[config.mk]
export PLATFORM = ihp-sg13g2
export DESIGN_NAME = encoder_param_stream_sink
export DESIGN_NICKNAME = d
export VERILOG_FILES = /design/src/rtl/encoder_param_stream_sink.sv
export SDC_FILE = /design/constraint.sdc
export NUM_CORES = 1
export LEC_CHECK = 0
export BUFFER_PORTS_ARGS = -buffer_cell sg13g2_buf_4
export CORE_MARGIN = 20
export CORE_UTILIZATION = 60
export CTS_CLUSTER_DIAMETER = 200
export DETAILED_ROUTE_END_ITERATION = 7
export PLACE_DENSITY_LB_ADDON = 0.15
export SYNTH_ARGS = -nofsm -noshare
export SYNTH_HDL_FRONTEND = slang
export SYNTH_SLANG_ARGS = --single-unit
[constraint.sdc]
create_clock -name clk -period 1.5 [get_ports clk]
set_input_delay 0.3 -clock clk [delete_from_list [all_inputs] [get_ports clk]]
set_output_delay 0.3 -clock clk [all_outputs]
set_load 0.005 [all_outputs]
[src/rtl/encoder_param_stream_sink.sv]
`default_nettype none
// ============================================================================
// Module   : encoder_param_stream_sink
// Purpose  : Valid/ready sink for parameter-vector beats. Captures one full
//            tensor into an internal RAM, then exposes it through a
//            ROM-compatible read port (addr/ce/q, 2 enabled-cycle latency).
// Options  : PARAM_SINK_CHECKSUM_EN adds a running-XOR checksum output.
// Revision : 1.0 - initial release
// ============================================================================
module encoder_param_stream_sink #(
    parameter int PARAM_TENSOR_SIZE_DIM_0 = 32,
    parameter int PARAM_TENSOR_SIZE_DIM_1 = 1,
    parameter int PARAM_PRECISION_0       = 16,
    parameter int PARAM_PARALLELISM_DIM_0 = 1,
    parameter int PARAM_PARALLELISM_DIM_1 = 1,
    parameter int IN_DEPTH   = (PARAM_TENSOR_SIZE_DIM_0 * PARAM_TENSOR_SIZE_DIM_1) /
                               (PARAM_PARALLELISM_DIM_0 * PARAM_PARALLELISM_DIM_1),
    parameter int WORD_WIDTH = PARAM_PRECISION_0 * PARAM_PARALLELISM_DIM_0 * PARAM_PARALLELISM_DIM_1,
    parameter int AWIDTH     = $clog2(IN_DEPTH) + 1
) (
    input  logic                         clk,
    input  logic                         rst,
    input  logic [PARAM_PRECISION_0-1:0] data_in [PARAM_PARALLELISM_DIM_0*PARAM_PARALLELISM_DIM_1],
    input  logic                         data_in_valid,
    output logic                         data_in_ready,
    input  logic                         clear,
    output logic                         loaded,
    output logic [AWIDTH-1:0]            beat_count,
    input  logic [AWIDTH-1:0]            rd_addr,
    input  logic                         rd_ce,
    output logic [WORD_WIDTH-1:0]        rd_data
`ifdef PARAM_SINK_CHECKSUM_EN
    ,
    output logic [WORD_WIDTH-1:0]        checksum
`endif
);

    localparam int ELEMS = PARAM_PARALLELISM_DIM_0 * PARAM_PARALLELISM_DIM_1;
    // The extra counter bit only exists to represent IN_DEPTH itself; the RAM
    // needs one bit fewer (rounded up to a power of two).
    localparam int RAM_AW    = (AWIDTH > 1) ? (AWIDTH - 1) : 1;
    localparam int RAM_DEPTH = 1 << RAM_AW;
    localparam logic [AWIDTH-1:0] LAST_BEAT = AWIDTH'(IN_DEPTH - 1);

    typedef enum logic [0:0] {
        LOAD = 1'b0,
        FULL = 1'b1
    } state_t;

    state_t                  state_q, state_d;
    logic [AWIDTH-1:0]       beat_count_q, beat_count_d;
    logic [WORD_WIDTH-1:0]   stage0_q;
    logic [WORD_WIDTH-1:0]   rd_data_q;
    logic [WORD_WIDTH-1:0]   ram [RAM_DEPTH];
    logic [WORD_WIDTH-1:0]   wr_word;
    logic                    wr_en;
    logic                    unused_rd_addr_msb;

    // Pack the beat elements: element j lands in bits [P*j +: P].
    for (genvar j = 0; j < ELEMS; j++) begin : g_pack
        assign wr_word[PARAM_PRECISION_0*j +: PARAM_PRECISION_0] = data_in[j];
    end

    // A beat is written only while loading; clear wins over a same-cycle beat.
    assign wr_en = data_in_valid & (state_q == LOAD) & ~clear;

    // Addresses at or above IN_DEPTH simply alias into the RAM (undefined data).
    assign unused_rd_addr_msb = rd_addr[AWIDTH-1];

    // State and beat counter registers.
    always_ff @(posedge clk or posedge rst) begin
        if (rst) begin
            state_q      <= LOAD;
            beat_count_q <= '0;
        end else begin
            state_q      <= state_d;
            beat_count_q <= beat_count_d;
        end
    end

    // Next-state, counter advance and state-decoded handshake outputs.
    always_comb begin
        state_d       = state_q;
        beat_count_d  = beat_count_q;
        data_in_ready = 1'b0;
        loaded        = 1'b0;
        case (state_q)
            LOAD: begin
                data_in_ready = 1'b1;
                if (wr_en) begin
                    beat_count_d = beat_count_q + AWIDTH'(1);
                    if (beat_count_q == LAST_BEAT) begin
                        state_d = FULL;
                    end
                end
            end
            FULL: begin
                loaded = 1'b1;
            end
        endcase
        if (clear) begin
            state_d      = LOAD;
            beat_count_d = '0;
        end
    end

    // Parameter RAM write port; contents deliberately survive reset and clear.
    always_ff @(posedge clk) begin
        if (wr_en) begin
            ram[beat_count_q[RAM_AW-1:0]] <= wr_word;
        end
    end

    // Two-stage ROM-style read pipeline; reads see pre-write data on collisions.
    always_ff @(posedge clk or posedge rst) begin
        if (rst) begin
            stage0_q  <= '0;
            rd_data_q <= '0;
        end else if (rd_ce) begin
            stage0_q  <= ram[rd_addr[RAM_AW-1:0]];
            rd_data_q <= stage0_q;
        end
    end

    assign beat_count = beat_count_q;
    assign rd_data    = rd_data_q;

`ifdef PARAM_SINK_CHECKSUM_EN
    logic [WORD_WIDTH-1:0] checksum_q;

    // Running XOR of every word written since reset or clear.
    always_ff @(posedge clk or posedge rst) begin
        if (rst) begin
            checksum_q <= '0;
        end else if (clear) begin
            checksum_q <= '0;
        end else if (wr_en) begin
            checksum_q <= checksum_q ^ wr_word;
        end
    end

    assign checksum = checksum_q;
`endif

endmodule
`default_nettype wire

# Word-level counts from Yosys, hierarchy flattened
# Memories as Yosys holds them, arrays and structs flattened. A register that Yosys moved wholly into a read port is not among the register bits.
# Index checks and enable logic that the tools add are counted.
# word_totals
ff_bits	23
ramBits	512
word_cells	24
n_memories	1
# memory_table
name	depth	width	rd	rd_ports_with_merged_regs	wr	line	text
ram	32	16	1	1	1	54	logic [WORD_WIDTH-1:0] ram [RAM_DEPTH];
# classes
add_sub_neg	1
n_eq_ne	2
n_mux	11
bitwise_logic	4
reduce_logical	2
# ops
op	n
two-way mux 6 bit	3
two-way mux 1 bit	8
adder 6 x 1 -> 6 bit, second input constant	1
equality test 6 x 5 -> 1 bit, second input constant	1
bitwise AND 1 bit	2
inequality test 2 bit, second input constant	1
inverter 1 bit	2
AND reduction 2 bit	1
nonzero test 2 bit	1

# Logic depth before layout (Yosys ltp)
# Gate-level depths: netlist of run 1.
# depth
ltp_word	6
depth_mapped	9

# Worst setup path after synthesis of run 1
# No wires, ideal clock.
# synth_timing
kind	in2reg
start	in rd_addr[2]
end	reg stage0_q[15], read port of ram
setup_time_ns	0.122
arrival_time_ns	1.148
t_required_ns	1.378
slack_ns	0.230
path_stages	7
cell_sequence	buf_2 -> buf_8 -> buf_4 -> mux4_1 -> o21ai_1 -> nor4_1 -> mux2_1
# synth_rtl
element	line	text
start, declared	29	input logic [AWIDTH-1:0] rd_addr,
end, declared	52	logic [WORD_WIDTH-1:0] stage0_q;

# Worst setup path after layout of run 1
# layout_timing
start	reg beat_count_q[4], in the netlist beat_count[4]
end	mem ram[26][4] (netlist name)
# layout_rtl
element	line	text
start, declared	51	logic [AWIDTH-1:0] beat_count_q, beat_count_d;
start signal, assigned	77	beat_count_q <= beat_count_d;
end, declared	54	
# No word-level cell before the write port.

==> results.py, run 1 <==
metrics = {
    "run_status": {
        "violations": "fanout limit",
        "status": "finished, violations left",
    },
    "route": {
        "drc": 0,
        "final_antenna_net_count": 0,
        "first_pass_iters": 5,
        "drtIter0Drc": 553,
        "wl_per_cell_um": 32.2,
        "vias_per_cell": 5.92,
        "wirelength_um": 78200,
        "route.vias.total": 14400,
    },
    "power": {
        "switching_share": 0.150,
        "p_comb_frac": 0.054,
        "power_density_mw_per_mm2": 645,
        "power.internal_uw": 31400,
        "p_total_uw": 37000,
        "power_leakage_uw": 1.72,
        "seqPwrFrac": 0.572,
        "switching_power_uw": 5550,
        "pwr-share-clk": 0.374,
        "vdd_drop_max_mv": 17.5,
    },
    "synth": {
        "synth.distinct_cells": 31,
        "synth_comb_area_leader": "multiplexers",
        "synth_compound_area_frac": 0.0121,
        "synth_area_mm2": 0.0466,
        "yosys.area.top_type": "dfrbpq_1",
        "synthTopCellsByArea": "dfrbpq_1 58%, mux2_1 21%, mux4_1 10%",
        "synth_xor_area_frac": 0.00187,
        "syn_inst": 1655,
        "synth_seq_cells": 551,
        "synth_mux_area_frac": 0.319,
        "syn_avg_cell_area_um2": 28.2,
        "synth_simple_gate_area_frac": 0.0309,
        "synth-seq-area-share": 0.579,
        "yosysWarnings": 1,
        "synth_top_area_frac": 0.579,
    },
    "critical_path": {
        "arrival_ns": 1.58,
        "crit_top_cell": "buf_1",
        "slowest_stage": "dfrbpq_1",
        "cp_max_fo": 8,
        "cp.required_ns": 1.70,
        "slowest_delay_ns": 0.28,
        "end_kind": "flop",
        "worstSetupStartpointType": "flop",
        "path_cells": "buf_1 > nand2_1 > nor2_1 > buf_8 > buf_1 > mux2_1",
        "path_class": "flop to flop",
    },
    "finish": {
        "diodes": 0,
        "syn_to_final_growth_pct": 23.1,
        "fin_nets": 2448,
        "drive_gt1_frac": 0.134,
    },
    "die": {
        "tapCellCount": 0,
        "die_x_um": 319,
        "dieArea_mm2": 0.102,
        "start_util": 0.607,
        "die_y_um": 319,
        "ios": 51,
        "rows": 73,
        "coreArea_mm2": 0.0768,
    },
    "sta": {
        "hold_viol_final": 0,
        "setup_viol": 0,
        "tns_ns": 0,
        "fin_crit_sh": 0.925,
        "max_freq_ghz": 0.721,
        "max-slew-margin-rel": 0.896,
        "period_needed_ns": 1.39,
        "worst_pin_slew_ns": 0.262,
        "finalMaxSlewViolations": 0,
        "grt_setup_unrepaired": "no",
        "skew_ns": 0.00591,
        "drv_fanout": 1,
    },
    "clock_network": {
        "cts_tree": "done",
        "root_buffer": "buf_16",
        "cts_hold_repair.buffers": 0,
        "cts_buffer_depth": 3,
        "cts_num_sinks": 551,
        "path_clk_slew_ns": 0.02,
        "cts_max_level": 4,
        "clk_latency_ns": 0.32,
        "numCtsBuffers": 86,
    },
    "placement": {
        "io_buffers": 49,
        "dp_hpwl_um": 59800,
        "gp_congestion": 0.459,
    },
    "grt": {
        "grt_antenna_before_repair": 0,
        "grt_pass1_vias": 16100,
        "grt_max_degree": 17,
        "grt_pass1_wl_um": 121000,
        "grt.total_usage": 0.101,
        "gr-total-overflow": 0,
    },
    "worst_hold_path": {
        "hp-class": "input port to flop",
    },
    "run": {
        "cap_violations": 0,
    },
}
flip-flops by register name, indices dropped and copies added, names as in the netlist:
| register | flops |
|---|---|
| beat_count | 6 |
| state_q | 1 |
| ram | 512 |
| rd_data | 16 |
| stage0_q | 16 |
cell usage in the layout (no fill, tap or decap), types with 3 or more instances in the layout:
master    instances
tiehi           512
xor2_1            3
nor2_1           29
xnor2_1           3
or2_1            57
and2_1            3
buf_8            73
nand3b_1          4
nor2b_1           7
buf_2            47
nor4_1           14
nor2b_2           5
dfrbpq_1        551
nand3_1          10
nand2_1          13
buf_1           143
buf_16          117
a21oi_1           3
nand4_1           3
buf_4            80
mux2_1          550
mux4_1          128
nand2b_1          6
o21ai_1          57
inv_1             4
per-stage QoR:
| stage | hold slack (ns) | utilization | cells | setup slack [ns] | cell area [um2] |
|---|---|---|---|---|---|
| after detailed placement | 0.303 | 0.689 | 2331 | -0.0438 | 52900 |
| after floorplan | 0.275 | - | 2166 | 0.230 | 50300 |
| after global routing | 0.144 | 0.746 | 2431 | 0.0112 | 57300 |
| after CTS | 0.140 | 0.746 | 2429 | 0.0981 | 57300 |
| after global placement | 0.296 | 0.689 | 2331 | -0.0340 | 52900 |
| final | 0.201 | 0.746 | 2431 | 0.112 | 57300 |
Yosys cell counts:
library cell / n
dfrbpq_1: 551
mux2_1: 550
mux4_1: 128
buf_1: 73
buf_4: 59
o21ai_1: 57
or2_1: 57
buf_8: 38
nor2_1: 29
buf_2: 23
nor4_1: 14
nand2_1: 13
nand3_1: 10
nor2b_1: 7
nand2b_1: 6
nor2b_2: 5
nand3b_1: 4
a21oi_1: 3
and2_1: 3
buf_16: 3
inv_1: 3
nand4_1: 3
xnor2_1: 3
xor2_1: 3
a22oi_1: 2
nand2_2: 2
nor3_1: 2
nand2b_2: 1
nor3_2: 1
or3_1: 1
tiehi: 1
critical path, delay by kind of cell, from the launching register on:
| family | cells | cell delay, ns |
|---|---|---|
| buf+inv | 3 | 0.49 |
| simple gates | 2 | 0.31 |
| flops | 1 | 0.28 |
| mux | 1 | 0.17 |
layout make-up:
cell class                      instances  area (um2)
Tie cell                              512        3720
Sequential cell                       551       27000
Multi-Input combinational cell        904       17000
Timing Repair Buffer                  363        5250
Clock inverter                          1        5.44
Clock buffer                           97        4400
Inverter                                3        16.3
Fill cell                            2824       19500
worst paths after layout:
check,slack (ns),from,depth (start not counted),endpoint
setup / recovery,0.11,beat_count[4],6,ram[26][4]
min in group asynchronous,0.40,rst,2,state_q
hold reg to reg,0.31,ram[25][11],1,ram[25][11]
setup reg to reg,0.11,beat_count[4],6,ram[26][4]
hold / removal,0.20,data_in[6],2,ram[1][6]
max in group asynchronous,0.75,rst,4,rd_data[15]
power by group through the flow:
stage / Combinational [uW] / Sequential (uW) / Clock (uW)
after floorplan: 1400 / 21200 / 0
after global placement: 1910 / 21300 / 0
after detailed placement: 1940 / 21300 / 0
after CTS: 1960 / 21100 / 13900
after global routing: 2140 / 21200 / 14400
final: 1980 / 21100 / 13800
cells by family after synthesis:
logic type	after synthesis
DFF	551
xor gates and xnor gates	6
muxes	678
and+or+nand+nor	158
buffers and inverters	199
other	1
AOI/OAI and AO/OA	62
timing repair:
action / CTS / global route
resized for setup: 0 / 0
setup buffers: 0 / 2
endpoints found under the setup margin: 0 / 6
layer usage:
metal / global-route usage / up-vias / wire length, um
Metal4: 0.000126 / 2 / 893
Metal5: 0 / - / 6
Metal1: - / 7630 / -
Metal2: 0.252 / 6642 / 43200
Metal3: 0.161 / 128 / 34100
Note: power is estimated with default switching activity, not from simulation.
==> inputs of run 2 (changes only) <==
--- a/config.mk
+++ b/config.mk
@@ -10,6 +10,8 @@
 export CORE_UTILIZATION = 60
 export CTS_CLUSTER_DIAMETER = 200
 export DETAILED_ROUTE_END_ITERATION = 7
+export HOLD_SLACK_MARGIN = 0.02
+export MAX_ROUTING_LAYER = Metal4
 export PLACE_DENSITY_LB_ADDON = 0.15
 export SYNTH_ARGS = -nofsm -noshare
 export SYNTH_HDL_FRONTEND = slang
==> run 2 against run 1 <==
Against the previous run:
- the run still ends with fanout limit unresolved
- power about the same
- sequential power barely moved
- die area did not move
- clock skew down 0.00096 ns
- worst hold slack improved by 0.0012 ns
- via count hardly changed
- count of clock-buffer cells in the layout unchanged
- critical path depth decreased by 1
- design area unchanged
- flip-flop and latch count unchanged
- critical path type unchanged
- critical endpoint is now ram[9][3]
==> results.py, run 2 (synthesis results as in run 1) <==
metrics = {
    "run": {
        "cap_violations": 0,
    },
    "route": {
        "drtIter0Drc": 544,
        "final_antenna_net_count": 0,
        "wl_per_cell_um": 32.1,
        "wirelength_um": 78200,
        "vias_per_cell": 5.92,
        "first_pass_iters": 4,
        "route.vias.total": 14400,
        "drc": 0,
    },
    "clock_network": {
        "numCtsBuffers": 86,
        "cts_hold_repair.buffers": 0,
        "root_buffer": "buf_16",
        "path_clk_slew_ns": 0.02,
        "cts_tree": "done",
        "clk_latency_ns": 0.32,
        "cts_resized": 0,
        "cts_buffer_depth": 3,
        "cts_num_sinks": 551,
        "cts_max_level": 4,
        "postCtsSetupBuffers": 0,
    },
    "power": {
        "power_density_mw_per_mm2": 644,
        "vdd_drop_max_mv": 17.6,
        "p_comb_frac": 0.054,
        "seqPwrFrac": 0.572,
        "switching_power_uw": 5530,
        "pwr-share-clk": 0.374,
        "power.internal_uw": 31400,
        "power_leakage_uw": 1.72,
        "switching_share": 0.150,
    },
    "grt": {
        "gr-total-overflow": 0,
        "grt_pass1_vias": 16200,
        "grt.total_usage": 0.139,
        "grt_antenna_before_repair": 0,
        "grt_max_degree": 17,
        "grt_pass1_wl_um": 121000,
    },
    "run_status": {
        "status": "finished, violations left",
        "violations": "fanout limit",
    },
    "die": {
        "ios": 51,
        "start_util": 0.607,
        "dieArea_mm2": 0.102,
        "die_y_um": 319,
        "rows": 73,
        "die_x_um": 319,
        "tapCellCount": 0,
        "coreArea_mm2": 0.0768,
    },
    "placement": {
        "dp_hpwl_um": 59800,
        "io_buffers": 49,
        "placed_area_mm2": 0.0529,
        "gp_congestion": 0.561,
    },
    "critical_path": {
        "path_class": "flop to flop",
        "cp.required_ns": 1.70,
        "end_kind": "flop",
        "r2r_cells": 5,
        "r2r-end": "ram[9][3]",
        "r2r_slack_ns": 0.11,
        "cp_max_fo": 8,
        "worstSetupStartpointType": "flop",
        "worstReg2RegStart": "beat_count[3]",
        "arrival_ns": 1.59,
    },
    "finish": {
        "nFillCells": 2824,
        "fin_util": 0.746,
        "largest_register_ffs": 512,
        "final_cell_area_mm2": 0.0573,
        "most-common-layout-cells": "551 x dfrbpq_1, 550 x mux2_1, 512 x tiehi",
        "syn_to_final_growth_pct": 23.1,
        "diodes": 0,
        "final_common_cell": "dfrbpq_1",
        "multi_input_area_mm2": 0.0170,
        "ff_latch_area_mm2": 0.0270,
        "fin_nets": 2448,
        "drive_gt1_frac": 0.134,
    },
    "sta": {
        "worst_pin_slew_ns": 0.284,
        "grt_setup_unrepaired": "no",
        "fin_worst_hold_slack_ns": 0.202,
        "fin_crit_sh": 0.926,
        "skew_ns": 0.00495,
        "finalMaxSlewViolations": 0,
        "hold_viol_final": 0,
        "max-slew-margin-rel": 0.887,
        "period_needed_ns": 1.39,
        "setup_viol": 0,
        "drv_fanout": 1,
        "max_freq_ghz": 0.720,
    },
    "worst_hold_path": {
        "hp-class": "input port to flop",
        "hold_depth": 2,
        "hold_start": "data_in[6]",
        "holdPathEnd": "ram[1][6]",
    },
}
==> run 2: cell counts in the layout (fill, tap and decap cells not counted) <==
No cell type changed its count.
==> run 2: worst max-delay path by stage <==
stage / startpoint / slack [ns] / endpoint
2_1_floorplan: rd_addr[2] / 0.23 / stage0_q[15]
3_3_place_gp: rd_addr[2] / -0.03 / stage0_q[13]
3_5_place_dp: rd_addr[2] / -0.04 / stage0_q[13]
4_1_cts: beat_count[3] / 0.1 / ram[9][0]
5_1_grt: beat_count[3] / 0.008 / ram[9][0]
6_report: beat_count[3] / 0.11 / ram[9][3]
==> run 2: layer usage <==
metal | wire length [um] | share of wire | up-vias | track usage
Metal3 | 34000 | 0.44 | 116 | 0.161
Metal4 | 703 | 0.0090 | 0 | 0.000126
Metal1 | - | - | 7628 | -
Metal5 | 0 | 0 | - | -
Metal2 | 43400 | 0.56 | 6652 | 0.252
==> run 2: per-stage QoR <==
step	setup WS (ns)	power (uW)	TNS (ns)	std cells
2_1_floorplan	0.230	22600	0	2166
3_3_place_gp	-0.0340	23200	-0.137	2331
3_5_place_dp	-0.0438	23200	-0.545	2331
4_1_cts	0.0981	37000	0	2429
5_1_grt	0.00787	37700	0	2431
6_report	0.111	36900	0	2431
==> run 2: final cells by class <==
type | count | share of cell area
clock buffer | 97 | 0.0767
clock inverter | 1 | 0.0000949
inverter | 3 | 0.000285
multi-input combinational | 904 | 0.296
sequential | 551 | 0.471
tie | 512 | 0.0648
timing repair buffer | 363 | 0.0916
==> run 2: power by group through the flow <==
stage                     combinational, uW  sequential [uW]  clock, uW
after CTS                              1960            21100      13900
after detailed placement               1940            21300          0
after global routing                   2140            21200      14400
after floorplan                        1400            21200          0
after global placement                 1910            21300          0
final                                  1980            21100      13800
==> run 2: worst max-delay path, stage by stage, from the launching register on <==
cell	delay, ns
dfrbpq_1	0.30
nor2b_2	0.21
nor2b_2	0.18
nand2_1	0.25
buf_2	0.17
mux2_1	0.14
